`src/rtl/hazard_scoreboard.sv`:
```
// Decode-stage hazard scoreboard: per-register latency countdowns, WAW/RAW stall,
// branch-redirect flush sequencing and external-stall freeze for the in-order pipeline.
module hazard_scoreboard #(
  parameter int REG_ADDR_W   = 5,
  parameter int LAT_W        = 3,
  parameter int FLUSH_CYCLES = 2,
  parameter int CNT_W        = 4
) (
  input  logic                       clk,
  input  logic                       rst,
  input  logic                       dec_valid,
  input  logic [REG_ADDR_W-1:0]      dec_rs1,
  input  logic                       dec_rs1_used,
  input  logic [REG_ADDR_W-1:0]      dec_rs2,
  input  logic                       dec_rs2_used,
  input  logic [REG_ADDR_W-1:0]      dec_rd,
  input  logic                       dec_rd_wr,
  input  logic [LAT_W-1:0]           dec_lat,
  input  logic                       ex_redirect,
  input  logic                       ext_stall,
  output logic                       PC_write,
  output logic                       IFID_write,
  output logic                       Mux_select,
  output logic                       IF_kill,
  output logic                       DEC_kill,
  output logic [2**REG_ADDR_W-1:0]   busy_vec,
  output logic [CNT_W-1:0]           stall_cnt,
  output logic                       stall_sat
);

  localparam int NUM_REGS = 2**REG_ADDR_W;
  localparam int FLUSH_W  = (FLUSH_CYCLES > 1) ? $clog2(FLUSH_CYCLES) : 1;
  localparam logic [FLUSH_W-1:0] FLUSH_RELOAD = FLUSH_W'(FLUSH_CYCLES - 1);

  logic [LAT_W-1:0]   cnt_r [NUM_REGS];
  logic [FLUSH_W-1:0] flush_cnt_r;
  logic [CNT_W-1:0]   stall_cnt_r;

  logic hazard_s;
  logic flushing_s;
  logic issue_s;
  logic load_s;

  // Busy view of the scoreboard; x0 is hardwired and never reported busy.
  always_comb begin
    busy_vec = '0;
    for (int i = 1; i < NUM_REGS; i++) begin
      busy_vec[i] = (cnt_r[i] != '0);
    end
  end

  // Hazard, flush and issue qualification, all from registered state.
  always_comb begin
    hazard_s   = dec_valid &&
                 ((dec_rs1_used && (dec_rs1 != '0) && busy_vec[dec_rs1]) ||
                  (dec_rs2_used && (dec_rs2 != '0) && busy_vec[dec_rs2]) ||
                  (dec_rd_wr    && (dec_rd  != '0) && busy_vec[dec_rd]));
    flushing_s = ex_redirect || (flush_cnt_r != '0);
    issue_s    = dec_valid && !hazard_s && !flushing_s && !ext_stall && !rst;
    load_s     = issue_s && dec_rd_wr && (dec_rd != '0) && (dec_lat != '0);
  end

  // Pipeline control outputs in priority order: reset, freeze, flush, stall, run.
  always_comb begin
    PC_write   = 1'b1;
    IFID_write = 1'b1;
    Mux_select = 1'b0;
    IF_kill    = 1'b0;
    DEC_kill   = 1'b0;
    if (rst) begin
      PC_write   = 1'b0;
      IFID_write = 1'b0;
      Mux_select = 1'b1;
      IF_kill    = 1'b1;
      DEC_kill   = 1'b1;
    end else if (ext_stall) begin
      PC_write   = 1'b0;
      IFID_write = 1'b0;
    end else if (flushing_s) begin
      Mux_select = 1'b1;
      IF_kill    = 1'b1;
      DEC_kill   = 1'b1;
    end else if (hazard_s) begin
      PC_write   = 1'b0;
      IFID_write = 1'b0;
      Mux_select = 1'b1;
    end else begin
      PC_write   = 1'b1;
    end
  end

  // Scoreboard countdowns, flush sequencer and stall counter; all frozen by ext_stall.
  always_ff @(posedge clk) begin
    if (rst) begin
      for (int i = 0; i < NUM_REGS; i++) begin
        cnt_r[i] <= '0;
      end
      flush_cnt_r <= '0;
      stall_cnt_r <= '0;
    end else if (!ext_stall) begin
      for (int i = 0; i < NUM_REGS; i++) begin
        if (cnt_r[i] != '0) begin
          cnt_r[i] <= cnt_r[i] - LAT_W'(1);
        end
      end
      // A fresh issue overrides the decrement of the same entry.
      if (load_s) begin
        cnt_r[dec_rd] <= dec_lat;
      end

      if (ex_redirect) begin
        flush_cnt_r <= FLUSH_RELOAD;
      end else if (flush_cnt_r != '0) begin
        flush_cnt_r <= flush_cnt_r - FLUSH_W'(1);
      end

      if (issue_s || flushing_s) begin
        stall_cnt_r <= '0;
      end else if (hazard_s && (stall_cnt_r != '1)) begin
        stall_cnt_r <= stall_cnt_r + CNT_W'(1);
      end
    end
  end

  assign stall_cnt = stall_cnt_r;
  assign stall_sat = &stall_cnt_r;

endmodule

```
`config.mk`:
```
export PLATFORM = asap7
export DESIGN_NAME = hazard_scoreboard
export DESIGN_NICKNAME = d
export VERILOG_FILES = /design/src/rtl/hazard_scoreboard.sv
export SDC_FILE = /design/constraint.sdc
export NUM_CORES = 1
export LEC_CHECK = 0
export ABC_AREA = 1
export BUFFER_PORTS_ARGS = -buffer_cell BUFx4_ASAP7_75t_R
export CAP_MARGIN = 20
export CORE_UTILIZATION = 40
export CORNER = BC
export DETAILED_ROUTE_END_ITERATION = 8
export GPL_ROUTABILITY_DRIVEN = 1
export HOLD_SLACK_MARGIN = 12.0
export PLACE_DENSITY = 0.58
export SLEW_MARGIN = 20
export SYNTH_ARGS = -nofsm -noshare
export SYNTH_HDL_FRONTEND = slang
export SYNTH_SLANG_ARGS = --single-unit
```
`constraint.sdc`:
```
# times in ps, capacitances in fF
create_clock -name clk -period 300 [get_ports clk]
set_input_delay 30 -clock clk [delete_from_list [all_inputs] [get_ports clk]]
set_output_delay 30 -clock clk [all_outputs]
set_load 3 [all_outputs]
```
[Word level (Yosys, flattened, before mapping)]
Memories as Yosys holds them, arrays and structs flattened.
Cells that the tools add are included.
Word-level totals
  bits in latches: 0
  bits of input ports: 26
  bits in registers: 5
  memory bits (writable): 96
  word-level logic and storage cells: 323
  memories kept: 1
  memory bits (read-only): 0
  output and inout port bits: 42
Cells by class
  $add $sub $neg: 34
  reduce and logical (&&, ||, !) cells: 62
  shift operators: 0
  multiplexer cells: 187
  bitwise operators: 33
  equal/unequal tests: 1
  div/mod/pow operators: 0
  $mul: 0
  order comparisons: 3
Memory list
  cnt_r: depth 32, width 3, rd ports 32, clocked after memory_dff 0, write ports 33, RTL line 35  | logic [LAT_W-1:0] cnt_r [NUM_REGS];
Operator list (number)
  2-to-1 mux 1 bit: 150
  nonzero test 3 bit: 33
  2-to-1 mux 3 bit: 32
  subtractor 3 x 1 -> 3 bit, second input constant: 32
  OR 1 bit: 32
  < comparator 5 x 6 -> 1 bit, second input constant: 3
  binary-select mux 1 bit (select 5 bit): 3
  logical AND 1 bit: 15
  nonzero test 5 bit: 3
  2-to-1 mux 4 bit: 2
  adder 4 x 1 -> 4 bit, second input constant: 1
  zero test 1 bit: 4
  logical OR 1 bit: 4
  != test 4 bit, second input constant: 1
  AND reduction 4 bit: 1
  AND reduction 2 bit: 1
  nonzero test 2 bit: 1
  NOT 1 bit: 1
  subtractor 1 bit, second input constant: 1

[Longest topological paths before layout]
Gate-level depths: netlist (run 1).
An unclocked memory read counts as a cell.
  depth in word-level cells: 20
  depth in mapped cells: 18
  depth with buffers taken out: 17

[Least setup slack after synthesis (run 1)]
Ideal clock, no wire load.
  path kind: register to register
  start: memory cnt_r[24][0]
  end: memory cnt_r[19][0]
  slack: 0.6 ps
  library setup time: 11.1 ps
  period minus slack after synthesis: 299.4 ps
  data required time: 288.9 ps
  cell stages (with the launch flop): 17
  buffers on the path: 1
  arrival: 288.2 ps
  cell sequence: DFFHQNx1 > NAND2x1 > INVx1 > NAND2x1 > NAND2x1 > NAND2x1 > NOR2x1 > OAI21x1 > NOR2x1 > NOR2x1 > NOR2x1 > AOI21x1 > NOR3x2 > BUFx12f > NAND3x2 > AND2x4 > OAI21x1
RTL lines (RTL line)
  start: declaration: 35

==> results.ini, run 1 <==
[route]
drc = 0
vias = 10000
route.m4.wl_um = 191
ant_nets = 0
drtPass1Iterations = 4
via_per_inst = 6.93
routed_wl_mm = 3.17
wl_m3_mm = 1.60
first_iter_violations = 92
wl_m2_mm = 1.32
wl_per_cell_um = 2.19

[setup_path]
cp-startpoint = cnt_r[8][1]
r2r_end = cnt_r[18][0]
ff2ff_setup_slack_ps = -0.1
crit_type = flip-flop to primary output
cp-end-kind = primary output
setup.worst_path.end = Mux_select
path_max_fanout = 4
required_ps = 270
r2r-start = cnt_r[8][1]
arrival_ps = 276
cp-start-kind = flip-flop
reg2reg_depth = 17

[die]
die_width_um = 20.6
die_h_um = 20.6
die_area_um2 = 425
core.rowCount = 68
coreArea_um2 = 341
start_util_pct = 40.6
io_pins = 68

[sta]
finalCritPeriodShare_pct = 102
slew_viol_final = 0
fin_crit_ps = 306
hold_viol = 0
grt_setup_unrepaired = yes
worst_slack_ps = -5.90
finalSetupViolations = 2
tightest_slew_ps = 134
holdWs_ps = 20.2
skew_ps = 4.69
maxSlewHeadroom_pct = 58.1
fmax_ghz = 3.27

[logic_synthesis]
synthFlopType = DFFHQNx1
yosysTopAreaCell = DFFHQNx1
yosys.area.top_type_share_pct = 20.6
postSynthAreaPerCell_um2 = 0.120
synth_area_um2 = 138
syn_nets = 1176
netlist_instances = 1150
ys_types = 33
synth_area_leaders = DFFHQNx1 21%, NAND3x1 13%, NAND2x1 10%, OAI21x1 10%, AOI21x1 8.0%
ys_warn_count = 1
synth_seq_cells = 98
synth-seq-area-share_pct = 20.6
synthArstFlopShare_pct = 0

[clock_network]
clk_pin_slew_ps = 22
cts_made_buffers = 9
htree_levels = 3
cts_buffer_depth = 2
cts.sinks = 98
root_buffer = BUFx4
clkLatencyLatePin_ps = 53
cts_tree = done

[placement]
placedCellCount = 1406
placed_area_um2 = 154
numPortBuffers = 66
dp_hpwl_mm = 2.43
globalplace.congestion = 0.578

[cells_and_area]
diodes = 0
fin_cells = 1450
fin_area_um2 = 161
nNetsFinal = 1335
post_route_cells_drive_above_1_share_pct = 33.6
final_cell_mix = 154 x NAND2x1, 149 x INVx1, 123 x OAI21x1, 108 x BUFx3, 105 x NAND3x1
fillCellCount = 1794
syn2layout_area_growth_pct = 16.3
final_common_cell = NAND2x1

[global_routing]
globalRouteTotalUtil_pct = 9.16
overflow = 0
grt_pass1_wl_mm = 4.91
first_global_vias = 9372
grt_start_max_net_pins = 43

[run_status]
outcome = complete, but fails checks
violations = setup timing

[pwr]
irDropWorstVdd_uv = 4970
p_leak_nw = 108
power_density_mw_per_mm2 = 15800

[job]
cap_viol_max_count = 0

[hold_path]
hold_class = input port to flip-flop

[layer usage]
| metal | track usage (%) | part of all wire [%] | vias to the layer above |
|---|---|---|---|
| M2 | 21.7 | 42 | 5617 |
| M6 | 0 | 0 | 0 |
| M7 | 0 | 0 | - |
| M1 | - | - | 4017 |
| M4 | 1.56 | 6.0 | 53 |
| M5 | 1.92 | 1.8 | 0 |
| M3 | 19.0 | 51 | 362 |
[state kept, by name, summed over array words and instances (netlist names)]
name	count
flush_cnt_r	1
cnt_r	93
stall_cnt	4
[area by class of cell]
cell class	count	area [µm²]	area share (%)
Tie cell	1	0.0437	0.0272
Inverter	181	8.69	5.39
Clock inverter	2	0.190	0.118
Clock buffer	14	1.76	1.10
Tap cell	136	3.97	2.46
Timing Repair Buffer	192	19.1	11.8
Sequential cell	98	28.6	17.8
Multi-Input combinational cell	826	98.7	61.3
[through the flow]
stage	power [mW]	TNS, ps	worst slack [ps]	utilization, %
6_report	2.54	-6.04	-5.90	47.2
5_1_grt	2.63	-457	-23.5	47.2
4_1_cts	2.53	-13.3	-9.50	46.8
3_5_place_dp	2.14	-252	-9.70	45.3
3_3_place_gp	2.14	-206	-7.39	45.3
2_1_floorplan	1.77	0	0.647	-
[worst min-delay path by stage]
stage            startpoint      endpoint  cells past startpoint
4_1_cts         ex_redirect   flush_cnt_r                      4
2_1_floorplan  stall_cnt[2]  stall_cnt[2]                      1
3_5_place_dp   stall_cnt[2]  stall_cnt[2]                      1
5_1_grt         ex_redirect   flush_cnt_r                      4
6_report        ex_redirect   flush_cnt_r                      4
3_3_place_gp   stall_cnt[2]  stall_cnt[2]                      1
[Yosys cell counts (15+ instances only)]
master	n
INVx1	152
DFFHQNx1	98
NAND3x1	109
NAND3x2	31
AOI21x1	95
OA21x2	48
NOR2x1	105
BUFx2	36
OAI21x1	123
INVx3	18
AND2x2	63
OR4x1	15
NAND2x1	164
[critical path, stage by stage (launching register included)]
cell,delay [ps]
DFFHQNx1,47
AND2x4,21
NAND2x2,12
NAND2x1,10
AOI21x1,10
NOR2x1,10
NAND2x1,11
NOR2x1,11
AOI21x1,10
NOR2x1,11
AOI21x1,11
BUFx3,18
OAI21x1,9
NAND2x1,11
BUFx4f,17
[power breakdown]
part / internal [mW] / total (mW) / leakage (nW) / switching (mW)
combinational: 0.626 / 1.45 / 90.4 / 0.825
clock: 0.153 / 0.332 / 1.60 / 0.180
sequential: 0.673 / 0.755 / 16.1 / 0.0820
[cells by family (layout without fill, tap and decap cells)]
logic type                count (synthesis)  in the layout  synth area share [%]
other                                     1              1                0.0316
buffers and inverters                   225            389                  9.25
xor gates and xnor gates                  3              3                 0.347
AOI/OAI and AO/OA                       294            294                  24.5
DFF                                      98             98                  20.6
and+or+nand+nor                         529            529                  45.2
[repair_timing]
| action | CTS | global route |
|---|---|---|
| pin swaps | 14 | 64 |
| hold endpoints to repair | 9 | 0 |
| hold buffers | 2 | 0 |
| setup endpoints to repair | 3 | 83 |
| gates cloned | 0 | 2 |
| setup buffers | 20 | 4 |
| resized for setup | 23 | 20 |
No activity file was read; power rests on OpenSTA's default activity.
==> inputs of run 2 (changes only) <==
--- a/config.mk
+++ b/config.mk
@@ -5,7 +5,7 @@
 export SDC_FILE = /design/constraint.sdc
 export NUM_CORES = 1
 export LEC_CHECK = 0
-export ABC_AREA = 1
+export ABC_AREA = 0
 export BUFFER_PORTS_ARGS = -buffer_cell BUFx4_ASAP7_75t_R
 export CAP_MARGIN = 20
 export CORE_UTILIZATION = 40
@@ -14,6 +14,7 @@
 export GPL_ROUTABILITY_DRIVEN = 1
 export HOLD_SLACK_MARGIN = 12.0
 export PLACE_DENSITY = 0.58
+export SETUP_SLACK_MARGIN = 15.0
 export SLEW_MARGIN = 20
 export SYNTH_ARGS = -nofsm -noshare
 export SYNTH_HDL_FRONTEND = slang
==> run 2 against run 1 <==
Effect of this change:
- highest routed layer unchanged
- clock skew is 0.80 ps higher
- worst hold slack got worse by 3.9 ps
- fmax fell by 10%
- the run still ends with setup timing unresolved
- clock-buffer cell count is 5 lower
- largest cell class unchanged
==> results.ini, run 2 <==
[run_status]
outcome = complete, but fails checks  ; unchanged
violations = setup timing  ; unchanged

[logic_synthesis]
synth_seq_cells = 98  ; unchanged
synth_area_leaders = DFFHQNx1 28%, AND3x1 8.4%, AO21x1 8.1%, INVx1 5.2%, AND2x2 5.0%  ; was DFFHQNx1 21%, NAND3x1 13%, NAND2x1 10%, OAI21x1 10%, AOI21x1 8.0%
synth-seq-area-share_pct = 27.6  ; was 20.6%
ys_types = 51  ; was 33
synthArstFlopShare_pct = 0  ; unchanged
syn_nets = 923  ; was 1,176
ys_warn_count = 1  ; unchanged
synthFlopType = DFFHQNx1  ; unchanged
synth_most_common_cell = INVx1  ; was NAND2x1
postSynthAreaPerCell_um2 = 0.116  ; was 0.120 µm²
synth_area_um2 = 104  ; was 138 µm²
netlist_instances = 897  ; was 1,150
yosys.area.top_type_share_pct = 27.6  ; was 20.6%
yosysTopAreaCell = DFFHQNx1  ; unchanged
synthTopCellsByCount = 123 x INVx1, 100 x AND3x1, 98 x DFFHQNx1, 96 x AO21x1, 59 x AND2x2  ; was 164 x NAND2x1, 152 x INVx1, 123 x OAI21x1, 109 x NAND3x1, 105 x NOR2x1

[setup_path]
ff2ff_setup_slack_ps = -40  ; was -0.1 ps
max_stage_delay_ps = 44  ; was 47 ps
crit_type = flip-flop to flip-flop  ; was flip-flop to primary output
cp_slowest_cell = DFFHQNx1  ; unchanged
crit_path_frequent_cell = BUFx6f
path_max_fanout = 5  ; was 4
crit_chain = AND3x4 > INVx6 > OA21x2 > OA211x2 > OR5x1 > OR4x1 > AOI221x1 > BUFx6f > BUFx3 > BUFx6f > BUFx6f > BUFx6f > BUFx6f > AND3x4 > AND5x2 > AO21x1  ; was AND2x4 > NAND2x2 > NAND2x1 > AOI21x1 > NOR2x1 > NAND2x1 > NOR2x1 > AOI21x1 > NOR2x1 > AOI21x1 > BUFx3 > OAI21x1 > NAND2x1 > BUFx4f
required_ps = 344  ; was 270 ps
critical-path-top-delay-family = simple AND/OR/NAND/NOR gates  ; unchanged
arrival_ps = 384  ; was 276 ps
crit_buf_inv = 7  ; was 2
cp-start-kind = flip-flop  ; unchanged
cp-end-kind = flip-flop  ; was primary output

[global_routing]
globalRouteTotalUtil_pct = 10.2  ; was 9.16%
overflow = 0  ; unchanged
grt_pass1_wl_mm = 4.25  ; was 4.91 mm
first_global_vias = 7998  ; was 9,372
grt_start_max_net_pins = 51  ; was 43

[pwr]
pwr-share-comb_pct = 44.0  ; was 57.2%
clkPwrFrac_pct = 19.4  ; was 13.1%
swShare_pct = 35.8  ; was 42.8%
p_leak_nw = 89.3  ; was 108 nW
seqPwrFrac_pct = 36.6  ; was 29.7%
irDropWorstVdd_uv = 6120  ; was 4970 µV
p_int_mw = 1.02  ; was 1.45 mW
switchingPower_mw = 0.567  ; was 1.09 mW
power_density_mw_per_mm2 = 12600  ; was 15,800 mW/mm²

[cells_and_area]
fin_area_um2 = 126  ; was 161 µm²
nNetsFinal = 1065  ; was 1,335
final_common_cell = INVx1  ; was NAND2x1
syn2layout_area_growth_pct = 21.5  ; was 16.3%
post_route_cells_drive_above_1_share_pct = 37.6  ; was 33.6%
diodes = 0  ; unchanged
largest_register_ffs = 93  ; unchanged
post-route-util_pct = 49.3  ; was 47.2%
final_cell_mix = 121 x INVx1, 111 x BUFx3, 99 x AND3x1, 96 x AO21x1, 93 x DFFHQNx1  ; was 154 x NAND2x1, 149 x INVx1, 123 x OAI21x1, 108 x BUFx3, 105 x NAND3x1
regMostFlops = cnt_r  ; unchanged

[clock_network]
clk_pin_slew_ps = 25  ; was 22 ps
clkLatencyLatePin_ps = 54  ; was 53 ps
cts_made_buffers = 9  ; unchanged
root_buffer = BUFx4  ; unchanged
cts_tree = done  ; unchanged
cts.sinks = 98  ; unchanged
cts_buffer_depth = 2  ; unchanged
htree_levels = 3  ; unchanged

[die]
core.rowCount = 59  ; was 68
die_width_um = 18.1  ; was 20.6 µm
die_h_um = 18.1  ; was 20.6 µm
start_util_pct = 40.6  ; about the same
io_pins = 68  ; unchanged
coreArea_um2 = 255  ; was 341 µm²
die_area_um2 = 328  ; was 425 µm²

[sta]
holdWs_ps = 16.2  ; was 20.2 ps
slew_viol_final = 0  ; unchanged
grt_setup_unrepaired = yes  ; unchanged
finalCritPeriodShare_pct = 113  ; was 102%
skew_ps = 5.49  ; was 4.69 ps
maxSlewHeadroom_pct = 56.8  ; was 58.1%
hold_viol = 0  ; unchanged
fin_crit_ps = 340  ; was 306 ps
tightest_slew_ps = 138  ; was 134 ps
finalSetupViolations = 75  ; was 2
worst_slack_ps = -39.7  ; was -5.90 ps
fmax_ghz = 2.94  ; was 3.27 GHz

[route]
wl_per_cell_um = 2.42  ; was 2.19 µm
drc = 0  ; unchanged
via_per_inst = 7.86  ; was 6.93
vias = 9130  ; was 10,000
drtPass1Iterations = 4  ; unchanged
routed_wl_mm = 2.81  ; was 3.17 mm
ant_nets = 0  ; unchanged
first_iter_violations = 252  ; was 92

[placement]
dp_hpwl_mm = 1.96  ; was 2.43 mm
globalplace.congestion = 0.582  ; was 0.578
placed_area_um2 = 119  ; was 154 µm²
numPortBuffers = 66  ; unchanged

[job]
cap_viol_max_count = 0  ; unchanged

[hold_path]
hold_class = input port to flip-flop  ; unchanged

[run 2: cell types whose count changed in the layout (fill, tap and decap cells not counted), sizes merged, moves of 22 or more]
cell / previous run / this run
NOR2: 111 / 28
AND3: 14 / 110
OA21: 48 / 16
AO32: 0 / 33
NAND2: 168 / 19
OAI21: 123 / 8
AND4: 0 / 25
NAND3: 140 / 15
AO21: 8 / 99
INV: 183 / 134
AO221: 0 / 22
OR3: 0 / 44
AOI21: 95 / 22
[run 2: per-layer routing]
layer | wire, µm | vias to the layer above | global-route usage [%]
M7 | 0 | - | 0
M3 | 1410 | 525 | 21.4
M2 | 1090 | 5048 | 24.0
M6 | 0 | 0 | 0
M4 | 241 | 60 | 2.10
M5 | 59 | 0 | 2.02
M1 | - | 3497 | -
[run 2: path summary, 6_finish.rpt]
path,to,startpoint,cells past startpoint
worst min register to register,stall_cnt[3],stall_cnt[3],2
worst min-delay path,stall_cnt[3],ext_stall,4
worst max register to register,cnt_r[18][1],cnt_r[23][2],16
worst max-delay path,cnt_r[18][1],cnt_r[23][2],16
[run 2: area by class of cell]
cell class / count / area [µm²]
clock buffer: 9 / 0.919
clock inverter: 7 / 1.40
fill: 1359 / 130
inverter: 130 / 5.93
multi-input combinational: 603 / 66.4
sequential: 98 / 28.6
tap: 118 / 3.44
tie: 1 / 0.0437
timing repair buffer: 196 / 19.2
[run 2: logic make-up (layout without fill, tap and decap cells)]
kind of cell           Yosys count  count (layout)  synth area share (%)
XOR/XNOR                        17              17                  2.63
other                            1               1                0.0422
flip-flops                      98              98                  27.6
AND/OR/NAND/NOR                334             336                  31.4
AO/OA/AOI/OAI                  250             250                  27.4
buffers and inverters          197             342                  11.0
[run 2: power groups by stage]
stage | Sequential, mW | Clock [mW] | Combinational, mW
finish | 0.579 | 0.308 | 0.697
global route | 0.581 | 0.325 | 0.723
CTS | 0.579 | 0.312 | 0.689
detailed placement | 0.600 | 0 | 0.666
global placement | 0.599 | 0 | 0.666
floorplan | 0.615 | 0 | 0.459
[run 2: worst reg2reg max path, delay by kind of cell (launching register included)]
family	cells	stage delay [ps]
AOI/OAI and AO/OA	4	67
buffers and inverters	7	81
DFF	1	44
and+or+nand+nor	5	140
[run 2: timing repair]
| item | 4_1_cts | 5_1_grt |
|---|---|---|
| pin swaps | 30 | 23 |
| endpoints found under the setup margin | 42 | 100 |
| hold endpoints to repair | 3 | 0 |
| hold buffers | 3 | 0 |
| gates resized for setup | 27 | 15 |
| gates cloned | 2 | 0 |
| setup buffers | 13 | 8 |
[run 2: through the flow]
stage	setup slack, ps	std cells	power, mW	TNS (ps)
2_1_floorplan	8.89	897	1.07	0
3_3_place_gp	-0.349	1120	1.27	-0.349
3_5_place_dp	-2.00	1120	1.27	-2.00
4_1_cts	-42.7	1154	1.58	-2213
5_1_grt	-47.6	1162	1.63	-2815
6_report	-39.7	1162	1.58	-2299
==> inputs of run 3 (changes only) <==
--- a/config.mk
+++ b/config.mk
@@ -15,6 +15,7 @@
 export HOLD_SLACK_MARGIN = 12.0
 export PLACE_DENSITY = 0.58
 export SETUP_SLACK_MARGIN = 15.0
+export SKIP_CTS_REPAIR_TIMING = 1
 export SLEW_MARGIN = 20
 export SYNTH_ARGS = -nofsm -noshare
 export SYNTH_HDL_FRONTEND = slang
==> run 3 against run 2 <==
Effect of this change:
- the run still ends with setup timing unresolved
- sequential power barely moved
- fmax hardly changed
- power down 0.76%
- core utilization fell by 0.72 points
- clock-buffer cell count is the same
- critical path depth is 4 lower
- worst hold slack got worse by 2.3 ps
- combinational power fell by 2%
- critical path type is now flip-flop to primary output
==> results.ini, run 3 (synthesized netlist as in run 2, its figures left out) <==
[run_status]
outcome = complete, but fails checks  ; unchanged
violations = setup timing  ; unchanged

[route]
drc = 0  ; unchanged
vias = 9042  ; was 9,130
ant_nets = 0  ; unchanged
first_iter_violations = 242  ; was 252
routed_wl_mm = 2.81  ; about the same
drtPass1Iterations = 4  ; unchanged
via_per_inst = 7.80  ; was 7.86
wl_per_cell_um = 2.43  ; was 2.42 µm

[sta]
finalSetupViolations = 12  ; was 75
slew_viol_final = 0  ; unchanged
skew_ps = 5.40  ; was 5.49 ps
tightest_slew_ps = 135  ; was 138 ps
finalCritPeriodShare_pct = 113  ; about the same
maxSlewHeadroom_pct = 57.8  ; was 56.8%
worst_slack_ps = -39.7  ; about the same
fin_crit_ps = 340  ; about the same
hold_viol = 0  ; unchanged
fmax_ghz = 2.94  ; about the same
grt_setup_unrepaired = yes  ; unchanged

[placement]
numPortBuffers = 66  ; unchanged
placedCellCount = 1120  ; unchanged
globalplace.congestion = 0.582  ; unchanged
placed_area_um2 = 119  ; unchanged
dp_hpwl_mm = 1.96  ; unchanged

[cells_and_area]
regMostFlops = cnt_r  ; unchanged
post_route_cells_drive_above_1_share_pct = 37.3  ; was 37.6%
fin_area_um2 = 124  ; was 126 µm²
nNetsFinal = 1062  ; was 1,065
final_cell_mix = 121 x INVx1, 116 x BUFx3, 99 x AND3x1, 96 x AO21x1, 93 x DFFHQNx1  ; was 121 x INVx1, 111 x BUFx3, 99 x AND3x1, 96 x AO21x1, 93 x DFFHQNx1
fillCellCount = 1363  ; was 1,359
largest_register_ffs = 93  ; unchanged
diodes = 0  ; unchanged
syn2layout_area_growth_pct = 19.7  ; was 21.5%
final_common_cell = INVx1  ; unchanged
fin_cells = 1159  ; was 1,162

[hold_path]
hold_class = input port to flip-flop  ; unchanged
hold_depth = 3  ; was 4
min_to = flush_cnt_r  ; was stall_cnt[3]
hold_start = ex_redirect  ; was ext_stall

[die]
io_pins = 68  ; unchanged
die_h_um = 18.1  ; unchanged
coreArea_um2 = 255  ; unchanged
die_width_um = 18.1  ; unchanged
die_area_um2 = 328  ; unchanged
core.rowCount = 59  ; unchanged
start_util_pct = 40.6  ; unchanged

[clock_network]
cts_tree = done  ; unchanged
clk_pin_slew_ps = 25  ; about the same
cts_buffer_depth = 2  ; unchanged
cts.sinks = 98  ; unchanged
clkLatencyLatePin_ps = 53  ; was 54 ps
htree_levels = 3  ; unchanged
cts_made_buffers = 9  ; unchanged
root_buffer = BUFx4  ; unchanged

[setup_path]
crit_buf_inv = 4  ; was 7
required_ps = 270  ; was 344 ps
crit_chain = AND3x4 > INVx6 > OA21x2 > OA211x2 > OR5x1 > OR4x1 > AOI221x1 > BUFx6f > BUFx12f > OAI21x1 > AO21x1 > BUFx4f  ; was AND3x4 > INVx6 > OA21x2 > OA211x2 > OR5x1 > OR4x1 > AOI221x1 > BUFx6f > BUFx3 > BUFx6f > BUFx6f > BUFx6f > BUFx6f > AND3x4 > AND5x2 > AO21x1
critical-path-top-delay-family = simple AND/OR/NAND/NOR gates  ; unchanged
crit_type = flip-flop to primary output  ; was flip-flop to flip-flop
cp-start-kind = flip-flop  ; unchanged
reg2reg_depth = 14  ; was 16
arrival_ps = 310  ; was 384 ps
ff2ff_setup_slack_ps = -9  ; was -40 ps
r2r-start = cnt_r[23][2]  ; unchanged
max_stage_delay_ps = 44  ; about the same
path_max_fanout = 6  ; was 5
cp-end-kind = primary output  ; was flip-flop
cp_slowest_cell = DFFHQNx1  ; unchanged
r2r_end = cnt_r[25][1]  ; was cnt_r[18][1]

[pwr]
finalPower_mw = 1.57  ; was 1.58 mW
seqPwrFrac_pct = 36.9  ; was 36.6%
p_leak_nw = 87.6  ; was 89.3 nW
pwr-share-comb_pct = 43.6  ; was 44.0%
irDropWorstVdd_uv = 6070  ; was 6120 µV
switchingPower_mw = 0.564  ; was 0.567 mW
swShare_pct = 35.9  ; was 35.8%
clkPwrFrac_pct = 19.6  ; was 19.4%
p_int_mw = 1.01  ; was 1.02 mW
power_density_mw_per_mm2 = 12700  ; was 12,600 mW/mm²

[global_routing]
first_global_vias = 7795  ; was 7,998
globalRouteTotalUtil_pct = 9.99  ; was 10.2%
overflow = 0  ; unchanged
grt_start_max_net_pins = 51  ; unchanged
grt_pass1_wl_mm = 4.15  ; was 4.25 mm

[job]
cap_viol_max_count = 0  ; unchanged

-- run 3: worst reg2reg max path: stages (launching register included) --
cell and delay, ps:
DFFHQNx1 44, AND3x4 26, INVx6 6, OA21x2 15, OA211x2 25, OR5x1 31, OR4x1 27, AOI221x1 15
BUFx6f 16, BUFx12f 14, BUFx3 13, BUFx3 12, AND5x2 29, NOR2x1 7, OA211x2 29
-- run 3: worst max-delay path by stage --
stage	cells after the start	start	slack [ps]	endpoint
final	12	cnt_r[23][2]	-40	Mux_select
after global placement	13	dec_rs1[1]	-0.3	stall_cnt[3]
after CTS	12	cnt_r[12][1]	-53	Mux_select
after global routing	12	cnt_r[23][0]	-49	Mux_select
after detailed placement	13	dec_rs1[1]	-2	stall_cnt[3]
after floorplan	10	cnt_r[9][0]	9	PC_write
-- run 3: layout make-up --
class                      instances  area, µm²  share of cell area [%]
multi-input combinational        604       65.3                    52.6
tie                                1     0.0437                  0.0352
tap                              118       3.44                    2.77
clock inverter                     7       1.40                    1.13
inverter                         130       5.93                    4.78
sequential                        98       28.6                    23.1
clock buffer                       9      0.919                   0.740
timing repair buffer             192       18.4                    14.8
-- run 3: per-stage QoR --
| stage | hold WS, ps | setup slack, ps | TNS, ps | utilization, % |
|---|---|---|---|---|
| floorplan | 41.1 | 8.89 | 0 | - |
| global placement | 49.0 | -0.349 | -0.349 | 46.5 |
| detailed placement | 49.4 | -2.00 | -2.00 | 46.5 |
| CTS | 0.0892 | -53.0 | -148 | 47.4 |
| global route | 11.8 | -49.0 | -311 | 48.6 |
| finish | 14.0 | -39.7 | -145 | 48.6 |
-- run 3: power by group through the flow --
stage               Sequential [mW]  Combinational, mW  Clock [mW]
floorplan                     0.615              0.459           0
global placement              0.599              0.666           0
detailed placement            0.600              0.666           0
CTS                           0.579              0.668       0.312
global route                  0.581              0.711       0.325
finish                        0.579              0.685       0.308
-- run 3: layer usage --
metal	GRT usage, %	vias to the layer above	wire length [µm]
M7	0	-	0
M2	23.7	5022	1120
M5	1.72	0	53
M3	21.0	476	1440
M4	1.89	52	204
M1	-	3492	-
M6	0	0	0
